===== config.mk =====
export PLATFORM = asap7
export DESIGN_NAME = wb_pwm
export DESIGN_NICKNAME = d
export VERILOG_FILES = /design/src/rtl/wb_pwm.sv
export SDC_FILE = /design/constraint.sdc
export NUM_CORES = 1
export LEC_CHECK = 0
export ABC_AREA = 1
export BUFFER_PORTS_ARGS = -buffer_cell BUFx4_ASAP7_75t_R
export CAP_MARGIN = 20
export CORE_ASPECT_RATIO = 0.8
export CORE_MARGIN = 1
export CORE_UTILIZATION = 35
export CORNER = TC
export DETAILED_ROUTE_END_ITERATION = 16
export PLACE_DENSITY = 0.64
export SLEW_MARGIN = 20
export SYNTH_ARGS = -nofsm -noshare
export SYNTH_HDL_FRONTEND = slang
export SYNTH_SLANG_ARGS = --single-unit
export TNS_END_PERCENT = 30

===== constraint.sdc =====
# times in ps, capacitances in fF
create_clock -name clk -period 745 [get_ports clk]
set_input_delay 149 -clock clk [delete_from_list [all_inputs] [get_ports clk]]
set_output_delay 149 -clock clk [all_outputs]
set_load 5 [all_outputs]

===== src/rtl/wb_pwm.sv =====
// wb_pwm: Wishbone timer/PWM peripheral.
// It has a prescaled up-counter with a programmable period and CHANNELS
// double-buffered compare outputs. A wrap flag raises a level interrupt.
// The bus uses a zero-wait handshake: ack equals strobe and reads are combinational.
module wb_pwm #(
    parameter int unsigned CHANNELS = 4,
    parameter int unsigned CWIDTH   = 16
) (
    input  logic                clk,
    input  logic                arst,
    input  logic [3:0]          adr_i,
    input  logic [31:0]         dat_i,
    output logic [31:0]         dat_o,
    input  logic                we_i,
    input  logic                stb_i,
    output logic                ack_o,
    output logic [CHANNELS-1:0] pwm,
    output logic                irq
);

    // Control register fields
    logic              ctrl_en;
    logic              ctrl_ie;
    logic [7:0]        ctrl_pre;

    // Shadow registers are written by the bus. Active registers drive the outputs.
    logic [CWIDTH-1:0] period_s;
    logic [CWIDTH-1:0] period_a;
    logic [CWIDTH-1:0] duty_s [CHANNELS];
    logic [CWIDTH-1:0] duty_a [CHANNELS];

    // Timebase
    logic [7:0]        presc;
    logic [CWIDTH-1:0] count;
    logic              tick;
    logic              wrap_evt;
    logic              wrap_flag;

    // Bus write decode
    logic              wr_en;
    logic              wr_ctrl;
    logic              wr_period;
    logic              wr_status;
    logic              wr_count;
    logic [CHANNELS-1:0] wr_duty;
    logic [CWIDTH-1:0] wdata;

    // The upper data bits are only partly used, depending on CWIDTH.
    logic              unused_dat;

    assign unused_dat = ^dat_i;
    assign wdata      = dat_i[CWIDTH-1:0];
    assign wr_en      = stb_i & we_i;
    assign ack_o      = stb_i;
    assign irq        = wrap_flag & ctrl_ie;

    // Decode the word index into per-register write strobes.
    always_comb begin
        wr_ctrl   = wr_en && (adr_i == 4'd0);
        wr_period = wr_en && (adr_i == 4'd1);
        wr_status = wr_en && (adr_i == 4'd2);
        wr_count  = wr_en && (adr_i == 4'd3);
        wr_duty   = '0;
        for (int unsigned n = 0; n < CHANNELS; n++) begin
            wr_duty[n] = wr_en && (adr_i == 4'(4 + n));
        end
    end

    // A tick occurs when the prescaler reaches PRE. A wrap occurs when a tick finds the counter at the period.
    // A COUNT write suppresses both the increment and the wrap in that cycle.
    always_comb begin
        tick     = ctrl_en && (presc == ctrl_pre);
        wrap_evt = tick && !wr_count && (count == period_a);
    end

    // Control register
    always_ff @(posedge clk or posedge arst) begin
        if (arst) begin
            ctrl_en  <= 1'b0;
            ctrl_ie  <= 1'b0;
            ctrl_pre <= '0;
        end else if (wr_ctrl) begin
            ctrl_en  <= dat_i[0];
            ctrl_ie  <= dat_i[1];
            ctrl_pre <= dat_i[15:8];
        end
    end

    // Period and duty shadow registers
    always_ff @(posedge clk or posedge arst) begin
        if (arst) begin
            period_s <= '0;
            for (int unsigned n = 0; n < CHANNELS; n++) begin
                duty_s[n] <= '0;
            end
        end else begin
            if (wr_period) begin
                period_s <= wdata;
            end
            for (int unsigned n = 0; n < CHANNELS; n++) begin
                if (wr_duty[n]) begin
                    duty_s[n] <= wdata;
                end
            end
        end
    end

    // Actives follow the shadows every cycle while disabled, and once per wrap while running.
    always_ff @(posedge clk or posedge arst) begin
        if (arst) begin
            period_a <= '0;
            for (int unsigned n = 0; n < CHANNELS; n++) begin
                duty_a[n] <= '0;
            end
        end else if (!ctrl_en || wrap_evt) begin
            period_a <= period_s;
            for (int unsigned n = 0; n < CHANNELS; n++) begin
                duty_a[n] <= duty_s[n];
            end
        end
    end

    // Prescaler: it runs while enabled, returns to 0 on tick, and is cleared by a COUNT write.
    always_ff @(posedge clk or posedge arst) begin
        if (arst) begin
            presc <= '0;
        end else if (wr_count) begin
            presc <= '0;
        end else if (ctrl_en) begin
            presc <= tick ? 8'd0 : presc + 8'd1;
        end
    end

    // Counter: a bus load has priority over the tick.
    // A loaded value above the period counts up, rolls over at 2^CWIDTH and does not wrap.
    always_ff @(posedge clk or posedge arst) begin
        if (arst) begin
            count <= '0;
        end else if (wr_count) begin
            count <= wdata;
        end else if (tick) begin
            count <= (count == period_a) ? '0 : count + CWIDTH'(1);
        end
    end

    // Wrap flag: it is set by a wrap and cleared by writing 1. The set wins if both happen in one cycle.
    always_ff @(posedge clk or posedge arst) begin
        if (arst) begin
            wrap_flag <= 1'b0;
        end else if (wrap_evt) begin
            wrap_flag <= 1'b1;
        end else if (wr_status && dat_i[0]) begin
            wrap_flag <= 1'b0;
        end
    end

    // PWM outputs are registered compares against the active duty values.
    always_ff @(posedge clk or posedge arst) begin
        if (arst) begin
            pwm <= '0;
        end else begin
            for (int unsigned n = 0; n < CHANNELS; n++) begin
                pwm[n] <= ctrl_en && (count < duty_a[n]);
            end
        end
    end

    // Read-back mux. It is zero-extended, and unmapped indices read 0.
    always_comb begin
        dat_o = '0;
        case (adr_i)
            4'd0: dat_o = {16'h0000, ctrl_pre, 6'b000000, ctrl_ie, ctrl_en};
            4'd1: dat_o[CWIDTH-1:0] = period_s;
            4'd2: dat_o[0] = wrap_flag;
            4'd3: dat_o[CWIDTH-1:0] = count;
            default: begin
                for (int unsigned n = 0; n < CHANNELS; n++) begin
                    if (adr_i == 4'(4 + n)) begin
                        dat_o[CWIDTH-1:0] = duty_s[n];
                    end
                end
            end
        endcase
    end

endmodule


===== asap7_excerpts/config.mk =====
# Excerpt of asap7/config.mk
# The design's config.mk overrides what is set with ?=.
export DONT_USE_CELLS          = *x1p*_ASAP7* *xp*_ASAP7*
export DONT_USE_CELLS          += SDF* ICG*
export MIN_ROUTING_LAYER       ?= M2
export MIN_CLK_ROUTING_LAYER   ?= M4
export MAX_ROUTING_LAYER       ?= M7

===== asap7_excerpts/tech.lef =====
# Excerpt of asap7/lef/asap7_tech_1x_201209.lef
LAYER M2
  TYPE ROUTING ;
  DIRECTION HORIZONTAL ;
  WIDTH 0.018 ;
  PITCH 0.045 0.036 ;
END M2
LAYER M3
  TYPE ROUTING ;
  DIRECTION VERTICAL ;
  PITCH 0.036 ;
  WIDTH 0.018 ;
END M3
LAYER M4
  TYPE ROUTING ;
  DIRECTION HORIZONTAL ;
  PITCH 0.048 ;
  WIDTH 0.024 ;
END M4
LAYER M5
  TYPE ROUTING ;
  DIRECTION VERTICAL ;
  PITCH 0.048 ;
  WIDTH 0.024 ;
END M5
LAYER M6
  TYPE ROUTING ;
  DIRECTION HORIZONTAL ;
  PITCH 0.064 ;
  WIDTH 0.032 ;
END M6
LAYER M7
  TYPE ROUTING ;
  DIRECTION VERTICAL ;
  PITCH 0.064 ;
  WIDTH 0.032 ;
  TYPE ROUTING ;
  DIRECTION VERTICAL ;
END M7
# Excerpt of asap7/lef/asap7sc7p5t_28_R_1x_220121a.lef
SITE asap7sc7p5t
  CLASS CORE ;
  SIZE 0.054 BY 0.270 ;
END asap7sc7p5t

===== asap7_excerpts/setRC.tcl =====
# Excerpt of asap7/setRC.tcl
# kohm/um and fF/um, for estimates until the routed wires are extracted.
set_layer_rc -layer M2 -resistance 4.62311E-02 -capacitance 1.84542E-01
set_layer_rc -layer M3 -resistance 3.63251E-02 -capacitance 1.53955E-01
set_layer_rc -layer M4 -resistance 2.03083E-02 -capacitance 1.89434E-01
set_layer_rc -layer M5 -resistance 1.93005E-02 -capacitance 1.71593E-01
set_layer_rc -layer M6 -resistance 1.18619E-02 -capacitance 1.76146E-01
set_layer_rc -layer M7 -resistance 1.25311E-02 -capacitance 1.47030E-01
set_wire_rc -signal -resistance 3.23151E-02 -capacitance 1.73323E-01
set_wire_rc -clock -resistance 5.13971E-02 -capacitance 1.44549E-01

===== asap7_excerpts/cells.lib =====
/* Parts of the Liberty data used for synthesis and timing (excerpt, values as in the source). It
   holds, for a selection of cell families, the type with the most instances after synthesis (run
   1). It also covers part of the worst setup path after synthesis (run 1). Some of that path's arcs
   have their delay table, in full. Where several tables fit an arc's edges, the slowest sets its
   delay; tables that set no delay on this path are left out. Further tables are examples, with
   their first few index points only. All files have the units and conditions of the first.
   Everything else is left out. */
/* asap7/lib/NLDM/asap7sc7p5t_AO_RVT_TT_nldm_211120.lib.gz */
library (asap7sc7p5t_AO_RVT_TT_nldm_211120) {
  delay_model : table_lookup;
  capacitive_load_unit (1,ff);
  leakage_power_unit : "1pW";
  time_unit : "1ps";
  voltage_unit : "1V";
  nom_temperature : 25;
  nom_voltage : 0.7;
  operating_conditions (PVT_0P7V_25C) {
    process : 1;
    temperature : 25;
    voltage : 0.7;
  }
  lu_table_template (delay_template_7x7_x1) {
    variable_1 : input_net_transition;
    variable_2 : total_output_net_capacitance;
  }
  cell (AO21x1_ASAP7_75t_R) {
    area : 0.08748;
    pin (Y) {
      direction : output;
      function : "(A1 * A2) + (B)";
      max_capacitance : 46.08;
      timing () {
        related_pin : "B";
        timing_sense : positive_unate;
        timing_type : combinational;
        when : "(!A1 * A2)";
        cell_fall (delay_template_7x7_x1) {
          index_1 ("5, 10, 20, 40, 80, 160, 320");
          index_2 ("0.72, 1.44, 2.88, 5.76, 11.52, 23.04, 46.08");
          values ( \
            "20.81, 23.8612, 29.1279, 38.7999, 57.5879, 94.9455, 169.559", \
            "22.0584, 25.1099, 30.3734, 40.0511, 58.8442, 96.2096, 170.819", \
            "24.6174, 27.6486, 32.9208, 42.6057, 61.4042, 98.7667, 173.379", \
            "28.9417, 32.0751, 37.433, 47.1668, 65.987, 103.329, 177.942", \
            "35.149, 38.4277, 43.9538, 53.8348, 72.8262, 110.203, 184.794", \
            "44.1108, 47.6239, 53.3742, 63.4855, 82.4563, 120.003, 194.66", \
            "57.3373, 61.3034, 67.5283, 77.9373, 96.9572, 134.506, 209.271" \
          );
        }
      }
    }
    pin (A1) {
      direction : input;
      capacitance : 0.556025;
      rise_capacitance : 0.556025;
      fall_capacitance : 0.547479;
    }
    pin (A2) {
      direction : input;
      capacitance : 0.57002;
      rise_capacitance : 0.57002;
      fall_capacitance : 0.56961;
    }
    pin (B) {
      direction : input;
      capacitance : 0.570737;
      rise_capacitance : 0.56451;
      fall_capacitance : 0.570737;
    }
  }
}
/* asap7/lib/NLDM/asap7sc7p5t_INVBUF_RVT_TT_nldm_220122.lib.gz */
library (asap7sc7p5t_INVBUF_RVT_TT_nldm_211120) {
  cell (INVx1_ASAP7_75t_R) {
    area : 0.04374;
    leakage_power () {
      value : 51.1588;
    }
    pin (Y) {
      direction : output;
      function : "!A";
      max_capacitance : 46.08;
    }
    pin (A) {
      direction : input;
      capacitance : 0.619928;
      rise_capacitance : 0.619928;
      fall_capacitance : 0.619647;
    }
  }
}
/* asap7/lib/NLDM/asap7sc7p5t_SEQ_RVT_TT_nldm_220123.lib */
library (asap7sc7p5t_SEQ_RVT_TT_nldm_220123) {
  power_lut_template (passive_power_template_7x1) {
    variable_1 : input_transition_time;
  }
  cell (DFFASRHQNx1_ASAP7_75t_R) {
    area : 0.37908;
    leakage_power () {
      value : 288.555;
    }
    pin (QN) {
      direction : output;
      function : "IQN";
      max_capacitance : 46.08;
    }
    pin (CLK) {
      direction : input;
      capacitance : 0.462899;
      rise_capacitance : 0.462899;
      fall_capacitance : 0.461096;
      internal_power () {
        when : "(!D * !RESETN * !SETN * !QN)";
        rise_power (passive_power_template_7x1) {
          index_1 ("5, 10");
          values ( \
            "0.267014, 0.264108" \
          );
        }
      }
    }
    pin (D) {
      direction : input;
      capacitance : 0.561679;
      rise_capacitance : 0.561679;
      fall_capacitance : 0.558755;
    }
    pin (RESETN) {
      direction : input;
      capacitance : 0.73979;
      rise_capacitance : 0.73979;
      fall_capacitance : 0.737324;
    }
    pin (SETN) {
      direction : input;
      capacitance : 1.07945;
      rise_capacitance : 1.07724;
      fall_capacitance : 1.07945;
    }
    ff (IQN,IQNN) {
      clear : "!SETN";
      clocked_on : "CLK";
      next_state : "!D";
      preset : "!RESETN";
    }
  }
}
/* asap7/lib/NLDM/asap7sc7p5t_SIMPLE_RVT_TT_nldm_211120.lib.gz */
library (asap7sc7p5t_SIMPLE_RVT_TT_nldm_211120) {
  lu_table_template (delay_template_7x7_x1) {
    variable_1 : input_net_transition;
    variable_2 : total_output_net_capacitance;
  }
  power_lut_template (power_template_7x7_x1) {
    variable_1 : input_transition_time;
    variable_2 : total_output_net_capacitance;
  }
  cell (AND2x2_ASAP7_75t_R) {
    area : 0.08748;
    pin (Y) {
      direction : output;
      function : "(A * B)";
      max_capacitance : 92.16;
      timing () {
        related_pin : "A";
        timing_sense : positive_unate;
        timing_type : combinational;
        cell_fall (delay_template_7x7_x1) {
          index_1 ("5, 10, 20, 40, 80, 160, 320");
          index_2 ("1.44, 2.88, 5.76, 11.52, 23.04, 46.08, 92.16");
          values ( \
            "19.9919, 23.1239, 28.4419, 38.1415, 57.0317, 94.551, 169.473", \
            "21.725, 24.9537, 30.1952, 40.002, 58.8645, 96.4032, 171.287", \
            "25.4196, 28.5315, 33.8085, 43.554, 62.4467, 99.9708, 174.893", \
            "32.0602, 35.2617, 40.5906, 50.3558, 69.2527, 106.786, 181.715", \
            "42.0096, 45.4473, 51.0381, 60.9304, 79.8153, 117.313, 192.227", \
            "56.0245, 59.8294, 65.762, 75.786, 94.7709, 132.358, 207.182", \
            "75.3548, 79.7091, 86.2756, 96.7841, 115.751, 153.2, 228.1" \
          );
        }
      }
    }
    pin (A) {
      direction : input;
      capacitance : 0.483326;
      rise_capacitance : 0.483326;
      fall_capacitance : 0.470103;
    }
    pin (B) {
      direction : input;
      capacitance : 0.526322;
      rise_capacitance : 0.526025;
      fall_capacitance : 0.526322;
    }
  }
  cell (NAND2x1_ASAP7_75t_R) {
    area : 0.08748;
    leakage_power () {
      value : 91.2355;
    }
    pin (Y) {
      direction : output;
      function : "(!A) + (!B)";
      max_capacitance : 46.08;
      timing () {
        related_pin : "A";
        timing_sense : negative_unate;
        timing_type : combinational;
        cell_rise (delay_template_7x7_x1) {
          index_1 ("5, 10, 20, 40, 80, 160, 320");
          index_2 ("0.72, 1.44, 2.88, 5.76, 11.52, 23.04, 46.08");
          values ( \
            "10.3771, 13.3413, 19.1228, 30.5845, 53.379, 98.8811, 189.833", \
            "12.0925, 15.154, 20.9162, 32.3863, 55.2153, 100.62, 191.583", \
            "15.7507, 18.7545, 24.5881, 36.0576, 58.8838, 104.254, 195.214", \
            "21.3315, 25.3203, 32.1452, 43.7216, 66.2966, 111.945, 202.613", \
            "29.1912, 34.8475, 43.9521, 58.3469, 81.6269, 126.7, 217.199", \
            "40.4332, 48.1528, 60.5689, 80.4883, 110.823, 157.212, 247.532", \
            "57.4361, 67.6185, 84.5849, 111.54, 153.242, 214.379, 309.309" \
          );
        }
      }
      internal_power () {
        related_pin : "B";
        rise_power (power_template_7x7_x1) {
          index_1 ("5, 10, 20");
          index_2 ("0.72, 1.44");
          values ( \
            "0.193895, 0.201608", \
            "0.186267, 0.19231", \
            "0.178721, 0.183319" \
          );
        }
      }
    }
    pin (A) {
      direction : input;
      capacitance : 0.990183;
      rise_capacitance : 0.990183;
      fall_capacitance : 0.953971;
    }
    pin (B) {
      direction : input;
      capacitance : 0.990331;
      rise_capacitance : 0.988843;
      fall_capacitance : 0.990331;
    }
  }
}

The excerpt's cells in the synthesized netlist (run 1).
Cells by type: NAND2x1 (number 342, area 29.918 sq um); INVx1 (number 228, area 9.973 sq um); DFFASRHQNx1 (number 199, area 75.437 sq um); AO21x1 (number 101, area 8.835 sq um); AND2x2 (number 11, area 0.962 sq um); types not in the excerpt (28) (number 524, area 56.862 sq um); all cells (number 1405, area 181.988 sq um).

Slew, load and delay along the worst setup path after synthesis (run 1). OpenSTA, ideal clock, no wires.

Path kind: input -> output. Input arrival: 149.0 ps.

Arc by arc: AND2x2 (arc A to Y, edge in and out fall to fall, input slew 0.0 ps, load 4.06 fF, cell delay 23.5 ps); NAND2x1 (arc A to Y, edge in and out fall to rise, input slew 18.5 ps, load 1.55 fF, cell delay 18.6 ps); BUFx2 (arc A to Y, edge in and out rise to rise, input slew 22.0 ps, load 9.77 fF, cell delay 40.1 ps); INVx1 (arc A to Y, edge in and out rise to fall, input slew 46.3 ps, load 2.37 fF, cell delay 23.4 ps); AO22x1 (arc B1 to Y, edge in and out fall to fall, input slew 26.2 ps, load 0.57 fF, cell delay 30.7 ps); AO21x1 (arc B to Y, edge in and out fall to fall, input slew 10.5 ps, load 0.55 fF, cell delay 21.5 ps); OR3x1 (arc B to Y, edge in and out fall to fall, input slew 8.9 ps, load 5.00 fF, cell delay 45.4 ps).

Arrival: 352.2 ps. Required time: 596.0 ps. Path slack: 243.8 ps.

==> out/results.tsv, run 1 <==
stage	metric	value	unit
outcome	outcome	complete, no violations	
clocking	cts_made_buffers	17	
logic_synthesis	synth_xor_xnor_area_share	0.04230	
die	die-area	615.7	sq um
logic_synthesis	synth-simple-area-share	0.2853	
worst_setup_path	crit_slowest_cell	AND3x1_ASAP7_75t_R	
die	rows	75	
die	fp.dieW	27.49	um
logic_synthesis	avgSynthCellArea	0.1295	sq um
worst_setup_path	startpoint_of_the_worst_setup_timing_path	adr_i[2]	
grt	global_route_wire_length_before_repair	6.123	mm
place	finalWeightedCongestion	0.5620	
place	placed_wire_length_estimate_after_detailed_placement	2.888	mm
grt	grt_max_degree	135	
timing	timing_max_transition_violations_final	0	
worst_setup_path	critPathRequiredTime	596	ps
timing	timing.final.crit_share	0.7987	
layout	layout-area-overhead-vs-synth	11.85	%
place	portBuffers	45	
logic_synthesis	post_synth_instance_area	182.0	sq um
layout	mostFrequentLayoutCell	NAND2x1_ASAP7_75t_R	
min_path	hold_path_class	reg2reg	
routing	vias	12231	
power_and_ir_drop	p_leak	127.9	nW
power_and_ir_drop	power_per_cell_area	6467	nW/um^2
routing	vias_per_cell	6.731	
worst_setup_path	path_common_cell	BUFx4_ASAP7_75t_R	
worst_setup_path	r2r_setup_slack	291	ps
grt	grt.total_usage	0.08017	
logic_synthesis	yosys.area.top_type	DFFASRHQNx1_ASAP7_75t_R	
die	die_height	22.40	um
power_and_ir_drop	ir_worst_vdd	0.002343	V
worst_setup_path	worstPathArrival	446	ps
routing	detail_route.first_pass.iterations	4	
layout	nets	1656	
timing	totalNegativeSetupSlack	0	ps
timing	fmaxAchievable	1680	MHz
layout	post_route_cells_drive_above_1_share	0.1228	
logic_synthesis	synth_cell_types	33	
logic_synthesis	synth_comb_area_leader	simple AND/OR/NAND/NOR gates	
routing	final_antenna_net_count	0	
clocking	number_of_sinks_handled_by_clock_tree_synthesis	199	
routing	first_iter_violations	339	
timing	worst-slew-pin-transition	220.1	ps
logic_synthesis	synth.area.top_cells	DFFASRHQNx1_ASAP7_75t_R, NAND2x1_ASAP7_75t_R, NOR2x1_ASAP7_75t_R, INVx1_ASAP7_75t_R, AO21x1_ASAP7_75t_R	
job	total_of_max_cap_violations	0	
layout	sequential_area	75.44	sq um
timing	final_period_minus_worst_setup_slack	595.1	ps
die	initial_standard_cell_utilization_of_the_core	0.3533	
die	core_region_area	515.0	sq um
worst_setup_path	end_kind	output port	
routing	post_drt_wl_per_cell	2.227	um
logic_synthesis	yosysTopAreaCellShare	0.4145	
logic_synthesis	synthesis.instances	1405	
routing	drt_wl_total	4.046	mm
worst_setup_path	timing.rr.start	ctrl_en	
clocking	ctsResizeCount	0	
clocking	cts.path.max_buffers	2	
worst_setup_path	endpoint	dat_o[0]	
timing	finalHoldWorstSlack	72.41	ps
logic_synthesis	synth_compound_area_frac	0.1552	
worst_setup_path	timing.rr.end	duty_a[25]	
clocking	cts_max_level	4	
layout	num-fill-cells	2600	
logic_synthesis	synth-seq-area-share	0.4145	
routing	route.detailed.drc	0	
layout	layout.cells.most_common_list	NAND2x1_ASAP7_75t_R, INVx1_ASAP7_75t_R, DFFASRHQNx1_ASAP7_75t_R, TIEHIx1_ASAP7_75t_R, NOR2x1_ASAP7_75t_R	
clocking	clock-root-buffer	BUFx8_ASAP7_75t_R	
clocking	cts_tree	done	
layout	num_antenna_cells	0	
timing	clock_skew	9.579	ps
clocking	cts.hold.buffers_added	0	
layout	multi_input_area	89.17	sq um
logic_synthesis	postSynthRegisterBits	199	
worst_setup_path	startpoint_type	input pin	
clocking	post-cts-setup-buffer-count	0	
timing	grt_setup_unrepaired	no	
worst_setup_path	path_class	in2out	
worst_setup_path	crit_chain	BUFx4, INVx1, NOR2x1, AND3x1, AND2x2, AO21x1, OR4x1, BUFx4	
worst_setup_path	worst_path_largest_cell_delay	75	ps
timing	max-slew-margin-rel	0.3121	
logic_synthesis	synth_fa_ha_area_frac	0.007210	
clocking	cts.clk_slew.worst_paths	16	ps
grt	number_of_global_route_vias_before_repair	10915	
layout	postLayoutCoreUtil	0.3952	
die	ios	78	
timing	hold_viol	0	
grt	overflow	0	
timing	setup_viol	0	
worst_setup_path	crit_fanout	17	
clocking	worst_skew_pair.late_latency	85	ps
logic_synthesis	synth_warnings	1	
worst_setup_path	ff2ff_path_depth	9	
cells in the mapped netlist:
cell,n
DFFASRHQNx1_ASAP7_75t_R,199
XOR2x2_ASAP7_75t_R,32
AO21x1_ASAP7_75t_R,101
MAJx2_ASAP7_75t_R,10
AND3x1_ASAP7_75t_R,15
AO32x1_ASAP7_75t_R,11
BUFx2_ASAP7_75t_R,48
TIEHIx1_ASAP7_75t_R,1
AO22x1_ASAP7_75t_R,34
INVx1_ASAP7_75t_R,228
BUFx6f_ASAP7_75t_R,19
AOI21x1_ASAP7_75t_R,18
AOI22x1_ASAP7_75t_R,8
OAI21x1_ASAP7_75t_R,35
OR2x2_ASAP7_75t_R,3
OAI22x1_ASAP7_75t_R,4
NAND3x1_ASAP7_75t_R,9
AO221x1_ASAP7_75t_R,6
AND4x1_ASAP7_75t_R,2
AND2x2_ASAP7_75t_R,11
OR4x1_ASAP7_75t_R,10
BUFx3_ASAP7_75t_R,12
NOR2x1_ASAP7_75t_R,160
NAND2x1_ASAP7_75t_R,342
AOI221x1_ASAP7_75t_R,4
NAND2x2_ASAP7_75t_R,1
TIELOx1_ASAP7_75t_R,1
OR3x1_ASAP7_75t_R,23
OA21x2_ASAP7_75t_R,35
XNOR2x2_ASAP7_75t_R,16
NOR3x1_ASAP7_75t_R,4
OA211x2_ASAP7_75t_R,1
AOI211x1_ASAP7_75t_R,2
layer usage:
| layer | track usage | wire length, um | up-vias |
|---|---|---|---|
| M1 | - | - | 4559 |
| M2 | 0.2022 | 1661 | 6905 |
| M3 | 0.1511 | 1907 | 687 |
| M4 | 0.02091 | 394 | 80 |
| M5 | 0.01981 | 83 | 0 |
| M6 | 0 | 0 | 0 |
| M7 | 0 | 0 | - |
where the power goes:
| part | internal [mW] | switching (mW) |
|---|---|---|
| registers | 0.412 | 0.0883 |
| clock network | 0.171 | 0.142 |
| logic | 0.217 | 0.285 |
| total | 0.801 | 0.516 |
critical path: cells and delay by family:
| family | cells | cell delay, ps |
|---|---|---|
| and+or+nand+nor | 4 | 197 |
| buffers and inverters | 3 | 68 |
| AOI/OAI and AO/OA | 1 | 22 |
logic make-up (layout without fill, tap and decap cells):
group,Yosys count,in the layout
and+or+nand+nor,580,580
buffers and inverters,307,318
AOI/OAI and AO/OA,259,259
DFF,199,199
xor gates and xnor gates,48,48
adders and majority gates,10,10
other,2,215
worst min-delay path by stage:
| stage | from | cells past startpoint | slack (ps) | to |
|---|---|---|---|---|
| 2_1_floorplan | duty_a[0] | 3 | 69 | duty_a[0] |
| 3_3_place_gp | duty_a[32] | 3 | 73 | duty_a[32] |
| 3_5_place_dp | duty_a[16] | 3 | 72 | duty_a[16] |
| 4_1_cts | duty_a[16] | 3 | 72 | duty_a[16] |
| 5_1_grt | duty_a[32] | 3 | 74 | duty_a[32] |
| 6_report | duty_a[16] | 3 | 72 | duty_a[16] |
state kept, by name (all words and copies together), names as in the netlist:
name / count
wrap_flag: 1
ctrl_en: 1
pwm: 4
duty_a: 64
period_s: 16
presc: 8
count: 16
ctrl_ie: 1
duty_s: 64
ctrl_pre: 8
period_a: 16
metrics by stage:
| step | power, mW | worst slack [ps] | cell area [sq um] | cells |
|---|---|---|---|---|
| finish | 1.316 | 149.9 | 203.6 | 1817 |
| CTS | 1.319 | 153.5 | 203.1 | 1816 |
| global route | 1.364 | 144.0 | 203.6 | 1817 |
| floorplan | 0.9526 | 50.74 | 191.3 | 1618 |
| global placement | 1.001 | 152.8 | 195.3 | 1784 |
| detailed placement | 1.006 | 153.6 | 195.3 | 1784 |
area by class of cell:
cell class | instances | share of cell area
Multi-Input combinational cell | 897 | 0.4381
Sequential cell | 199 | 0.3706
Inverter | 228 | 0.04921
Tie cell | 215 | 0.04620
Timing Repair Buffer | 58 | 0.03044
Clock buffer | 20 | 0.02779
Tap cell | 188 | 0.02693
Clock inverter | 12 | 0.01074
Power figures use the tool's default switching activity.
==> inputs of run 2 (changes only) <==
==> constraint.sdc (replaced) <==
# times in ps, capacitances in fF
create_clock -name clk -period 595 [get_ports clk]
set_input_delay 119 -clock clk [delete_from_list [all_inputs] [get_ports clk]]
set_output_delay 119 -clock clk [all_outputs]
set_load 5 [all_outputs]
==> out/results.tsv, run 2 (synthesis gave the netlist of run 1 again) <==
stage	metric	value	unit
timing	final_period_minus_worst_setup_slack	527.3	ps
worst_setup_path	r2r_setup_slack	146	ps
clocking	clock-root-buffer	BUFx8_ASAP7_75t_R	
die	core_region_area	515.0	sq um
power_and_ir_drop	power_report.internal_total	0.9967	mW
routing	drt_wl_total	4.040	mm
place	portBuffers	45	
die	die-area	615.7	sq um
clocking	cts.clk_slew.worst_paths	15	ps
worst_setup_path	crit_fanout	12	
routing	first_iter_violations	313	
routing	vias_per_cell	6.721	
outcome	outcome	complete, no violations	
clocking	cts_tree	done	
worst_setup_path	endpoint	dat_o[6]	
min_path	hold_path_class	in2async	
timing	max-slew-margin-rel	0.2689	
clocking	number_of_sinks_handled_by_clock_tree_synthesis	199	
worst_setup_path	worst_path_largest_cell_delay	61	ps
worst_setup_path	critPathRequiredTime	476	ps
power_and_ir_drop	net-switching-power	0.6374	mW
worst_setup_path	timing.rr.start	count[2]	
timing	grt_setup_unrepaired	no	
timing	setup_viol	0	
worst_setup_path	path_class	in2out	
timing	totalNegativeSetupSlack	0	ps
place	placedCellCount	1789	
worst_setup_path	end_kind	output port	
place	placed_wire_length_estimate_after_detailed_placement	2.902	mm
routing	route.detailed.drc	0	
timing	timing.final.crit_share	0.8861	
timing	clock_skew	7.548	ps
grt	grt.total_usage	0.07929	
layout	top_regs	duty_a (64), duty_s (64)	
routing	detail_route.first_pass.iterations	4	
grt	grt_max_degree	108	
timing	hold_viol	0	
clocking	worst_skew_pair.late_latency	82	ps
die	ios	78	
die	rows	75	
power_and_ir_drop	share_clk_of_total_power	0.230	
die	fp.dieW	27.49	um
clocking	ctsResizeCount	0	
timing	timing_max_transition_violations_final	0	
worst_setup_path	crit_slowest_cell	INVx1_ASAP7_75t_R	
grt	overflow	0	
layout	post_route_cells_drive_above_1_share	0.1265	
layout	num_antenna_cells	0	
power_and_ir_drop	power_per_cell_area	7971	nW/um^2
layout	nets	1664	
routing	vias	12260	
worst_setup_path	startpoint_of_the_worst_setup_timing_path	adr_i[0]	
layout	layout-area-overhead-vs-synth	12.66	%
layout	finish.cell_count_without_fillers	1824	
worst_setup_path	path_common_cell	BUFx4_ASAP7_75t_R	
die	die_height	22.40	um
power_and_ir_drop	swShare	0.3900	
layout	layout.cells.most_common_list	NAND2x1_ASAP7_75t_R, INVx1_ASAP7_75t_R, DFFASRHQNx1_ASAP7_75t_R, TIEHIx1_ASAP7_75t_R, NOR2x1_ASAP7_75t_R	
power_and_ir_drop	ir_worst_vdd	0.002872	V
worst_setup_path	ff2ff_path_depth	10	
power_and_ir_drop	p_leak	131.0	nW
routing	final_antenna_net_count	0	
worst_setup_path	worstPathArrival	408	ps
routing	post_drt_wl_per_cell	2.215	um
clocking	cts.hold.buffers_added	0	
timing	worst-slew-pin-transition	234.0	ps
layout	mostFrequentLayoutCell	NAND2x1_ASAP7_75t_R	
die	initial_standard_cell_utilization_of_the_core	0.3533	
worst_setup_path	startpoint_type	input pin	
worst_setup_path	crit_chain	BUFx4, AND2x2, NAND2x1, INVx1, AO22x1, OR4x1, BUFx4	
power_and_ir_drop	share_seq_of_total_power	0.384	
worst_setup_path	timing.rr.end	duty_a[17]	
grt	number_of_global_route_vias_before_repair	11070	
place	finalWeightedCongestion	0.5762	
clocking	post-cts-setup-buffer-count	0	
clocking	cts_made_buffers	17	
power_and_ir_drop	combPwrFrac	0.386	
job	total_of_max_cap_violations	0	
grt	global_route_wire_length_before_repair	6.117	mm
clocking	cts_max_level	4	
timing	fmaxAchievable	1897	MHz
clocking	cts.path.max_buffers	2	
[run 2: cell types whose count changed in the layout (fill, tap and decap cells not counted), moves of 2 or more]
cell	previous run	this run
INVx4_ASAP7_75t_R	5	3
BUFx6f_ASAP7_75t_R	0	5
BUFx24_ASAP7_75t_R	1	4
INVx3_ASAP7_75t_R	0	4
[run 2: how the worst min path moves through the flow]
stage | endpoint | cells past startpoint
after floorplan | duty_a[0] | 3
after global routing | duty_a[14] | 3
after detailed placement | duty_a[16] | 3
after CTS | period_s[2] | 2
after global placement | duty_a[32] | 3
final | duty_a[14] | 3
[run 2: power groups by stage]
stage,clock (mW),sequential [mW],combinational [mW]
floorplan,0,0.603,0.588
global placement,0,0.633,0.620
detailed placement,0,0.636,0.624
CTS,0.381,0.628,0.627
global route,0.393,0.636,0.665
finish,0.376,0.627,0.631
[run 2: through the flow]
step	power, mW	utilization	area (sq um)	worst slack (ps)	hold WS, ps
floorplan	1.191	-	191.3	153.8	69.23
global placement	1.253	0.3806	196.0	71.48	72.34
detailed placement	1.259	0.3806	196.0	70.75	72.35
CTS	1.636	0.3947	203.3	70.21	68.88
global route	1.693	0.3981	205.0	56.77	53.66
finish	1.634	0.3981	205.0	67.75	56.89
[run 2: critical path: cells and delay by family]
kind            cells  cell delay (ps)
compound gates      1               43
buf+inv             3              120
simple gates        3              119
[run 2: cell type report]
type	instances	area, sq um
Clock buffer	19	5.453
Tie cell	215	9.404
Inverter	228	10.03
Clock inverter	12	1.808
Tap cell	188	5.482
Multi-Input combinational cell	897	89.17
Sequential cell	199	75.44
Fill cell	2556	310.0
Timing Repair Buffer	66	8.238
[run 2: per-layer routing]
| layer | routed length, um | global-route usage | up-vias |
|---|---|---|---|
| M2 | 1656 | 0.2019 | 6875 |
| M5 | 78 | 0.01637 | 0 |
| M6 | 0 | 0 | 0 |
| M3 | 1940 | 0.1545 | 718 |
| M4 | 365 | 0.01514 | 93 |
| M1 | - | - | 4574 |
| M7 | 0 | 0 | - |
==> inputs of run 3 (changes only) <==
--- a/config.mk
+++ b/config.mk
@@ -5,7 +5,6 @@
 export SDC_FILE = /design/constraint.sdc
 export NUM_CORES = 1
 export LEC_CHECK = 0
-export ABC_AREA = 1
 export BUFFER_PORTS_ARGS = -buffer_cell BUFx4_ASAP7_75t_R
 export CAP_MARGIN = 20
 export CORE_ASPECT_RATIO = 0.8
==> out/results.tsv, run 3 <==
stage	metric	value	unit
layout	postLayoutCoreUtil	0.3905	
place	place_ws	93.07	ps
worst_setup_path	crit_fanout	10	
clocking	post-cts-setup-buffer-count	0	
power_and_ir_drop	net-switching-power	0.5221	mW
timing	timing.final.crit_share	0.8510	
power_and_ir_drop	power_report.internal_total	1.040	mW
clocking	cts_max_level	4	
timing	post-route-worst-setup-slack	88.64	ps
grt	number_of_global_route_vias_before_repair	10626	
power_and_ir_drop	share_seq_of_total_power	0.417	
clocking	cts_tree	done	
timing	hold_viol	0	
routing	final_antenna_net_count	0	
timing	final_period_minus_worst_setup_slack	506.4	ps
timing	setup_viol	0	
place	finalWeightedCongestion	0.5572	
layout	top_regs	duty_a (64), duty_s (64)	
timing	timing_max_transition_violations_final	0	
logic_synthesis	yosys.area.top_type	DFFASRHQNx1_ASAP7_75t_R	
logic_synthesis	ys_top_cells_by_count	INVx1_ASAP7_75t_R, DFFASRHQNx1_ASAP7_75t_R, OA21x2_ASAP7_75t_R	
grt	overflow	0	
routing	detail_route.first_pass.iterations	4	
worst_setup_path	critPathRequiredTime	476	ps
logic_synthesis	async_reset_ff_frac	1.000	
routing	vias_per_cell	7.638	
logic_synthesis	yosysTopAreaCellShare	0.4126	
timing	clock_skew	10.90	ps
place	portBuffers	45	
clocking	worst_skew_pair.late_latency	85	ps
layout	nets	1440	
die	core_region_area	516.1	sq um
grt	global_route_wire_length_before_repair	6.329	mm
layout	layout.cells.most_common_list	INVx1_ASAP7_75t_R, DFFASRHQNx1_ASAP7_75t_R, TIEHIx1_ASAP7_75t_R	
logic_synthesis	synthesis.instances	1219	
logic_synthesis	synth.area.top_cells	DFFASRHQNx1_ASAP7_75t_R, AO211x2_ASAP7_75t_R, OA21x2_ASAP7_75t_R, NAND2x1_ASAP7_75t_R, INVx1_ASAP7_75t_R	
logic_synthesis	synth_warnings	1	
routing	m4_wirelength	423	um
clocking	cts.path.max_buffers	2	
die	die_height	22.44	um
power_and_ir_drop	p_leak	144.7	nW
min_path	hold_path_class	in2async	
die	die-area	618.4	sq um
die	rows	75	
power_and_ir_drop	total_power	1.562	mW
power_and_ir_drop	share_clk_of_total_power	0.256	
clocking	clock-root-buffer	BUFx8_ASAP7_75t_R	
worst_setup_path	startpoint_type	input pin	
logic_synthesis	synth_most_common_cell	INVx1_ASAP7_75t_R	
routing	vias	12229	
die	initial_standard_cell_utilization_of_the_core	0.3543	
logic_synthesis	post_synth_instance_area	182.8	sq um
power_and_ir_drop	swShare	0.3343	
power_and_ir_drop	ir_worst_vdd	0.003440	V
timing	totalNegativeSetupSlack	0	ps
routing	post_drt_wl_per_cell	2.640	um
routing	m3WireLength	2.016	mm
routing	route.layer.m2.wl	1.704	mm
clocking	ctsResizeCount	0	
grt	grt.total_usage	0.08217	
clocking	number_of_sinks_handled_by_clock_tree_synthesis	199	
timing	worst-slew-pin-transition	217.7	ps
clocking	cts.clk_slew.worst_paths	14	ps
worst_setup_path	worstPathArrival	387	ps
logic_synthesis	synth_flop_type	DFFASRHQNx1_ASAP7_75t_R	
routing	first_iter_violations	329	
logic_synthesis	postSynthRegisterBits	199	
worst_setup_path	end_kind	output port	
clocking	cts_made_buffers	17	
grt	grt_max_degree	99	
worst_setup_path	path_class	in2out	
job	total_of_max_cap_violations	0	
layout	mostFrequentLayoutCell	INVx1_ASAP7_75t_R	
layout	layout-area-overhead-vs-synth	10.22	%
routing	drt_wl_total	4.226	mm
timing	grt_setup_unrepaired	no	
logic_synthesis	synth-seq-area-share	0.4126	
place	placed_wire_length_estimate_after_detailed_placement	2.866	mm
timing	max-slew-margin-rel	0.3196	
die	ios	78	
routing	route.detailed.drc	0	
clocking	cts.hold.buffers_added	0	
power_and_ir_drop	combPwrFrac	0.327	
timing	fmaxAchievable	1975	MHz
logic_synthesis	avgSynthCellArea	0.1500	sq um
die	fp.dieW	27.55	um
logic_synthesis	synth_cell_types	41	
layout	post_route_cells_drive_above_1_share	0.3425	
layout	num_antenna_cells	0	
power_and_ir_drop	power_per_cell_area	7750	nW/um^2
outcome	outcome	complete, no violations	
## run 3: cell types whose count changed in the layout (fill, tap and decap cells not counted), moves of 24 or more
cell                 delta
AO21x1_ASAP7_75t_R     -84
OAI21x1_ASAP7_75t_R    -32
OA21x2_ASAP7_75t_R    +138
INVx1_ASAP7_75t_R      -27
NAND2x1_ASAP7_75t_R   -232
NOR2x1_ASAP7_75t_R    -147
OA211x2_ASAP7_75t_R    +24
OAI22x1_ASAP7_75t_R    +29
AO211x2_ASAP7_75t_R    +83
XOR2x2_ASAP7_75t_R     -25
## run 3: cells by family after synthesis
family | count (synthesis) | synth area share
AND/OR/NAND/NOR | 222 | 0.1102
AO/OA/AOI/OAI | 426 | 0.3278
flip-flops | 199 | 0.4126
adder cells (fa/ha/maj) | 12 | 0.008612
XOR/XNOR | 44 | 0.03923
other | 2 | 0.0004784
buffers and inverters | 314 | 0.1011
## run 3: per-stage QoR
step	std cells	hold slack (ps)	instance area [sq um]
6_report	1601	51.04	201.5
4_1_cts	1601	60.23	201.5
3_5_place_dp	1569	71.15	194.4
3_3_place_gp	1569	71.32	194.4
2_1_floorplan	1432	68.96	192.2
5_1_grt	1601	54.21	201.5
## run 3: final cells by class
type,instances,area (sq um)
tie cells,215,9.404
well taps,188,5.482
repair buffers,62,6.371
flip-flops and latches,199,75.44
multi-input cells,704,88.84
clock buffers,24,6.444
inverters,201,8.850
fillers,2431,314.6
clock inverters,8,0.7144
## run 3: critical path, cell delays in order
cell                 delay (ps)
BUFx4_ASAP7_75t_R            20
INVx1_ASAP7_75t_R            11
NAND2x1_ASAP7_75t_R          24
OR3x1_ASAP7_75t_R            70
BUFx3_ASAP7_75t_R            49
OAI22x1_ASAP7_75t_R          19
OR3x1_ASAP7_75t_R            37
BUFx4_ASAP7_75t_R            34
## run 3: power groups by stage
stage / clock network [mW] / logic [mW] / registers [mW]
2_1_floorplan: 0 / 0.491 / 0.618
3_3_place_gp: 0 / 0.504 / 0.657
3_5_place_dp: 0 / 0.508 / 0.658
4_1_cts: 0.401 / 0.511 / 0.650
5_1_grt: 0.413 / 0.534 / 0.659
6_report: 0.399 / 0.511 / 0.651
## run 3: worst paths after layout
check                      startpoint         end  slack, ps  cells after the start
hold / removal                   arst  duty_a[47]         51                      2
hold reg to reg             duty_s[0]   duty_s[0]         71                      2
setup / recovery             adr_i[3]   dat_o[10]         89                      8
setup reg to reg             count[6]  duty_a[38]        120                      7
max in group asynchronous        arst   duty_a[2]        356                      3
min in group clk             dat_i[2]  duty_s[34]         70                      2
## run 3: metal layers
metal	vias up	share of wire	GRT usage
M7	-	0	0
M3	809	0.48	0.1570
M5	0	0.019	0.01406
M6	0	0	0
M1	4272	-	-
M4	95	0.10	0.02172
M2	7053	0.40	0.2102
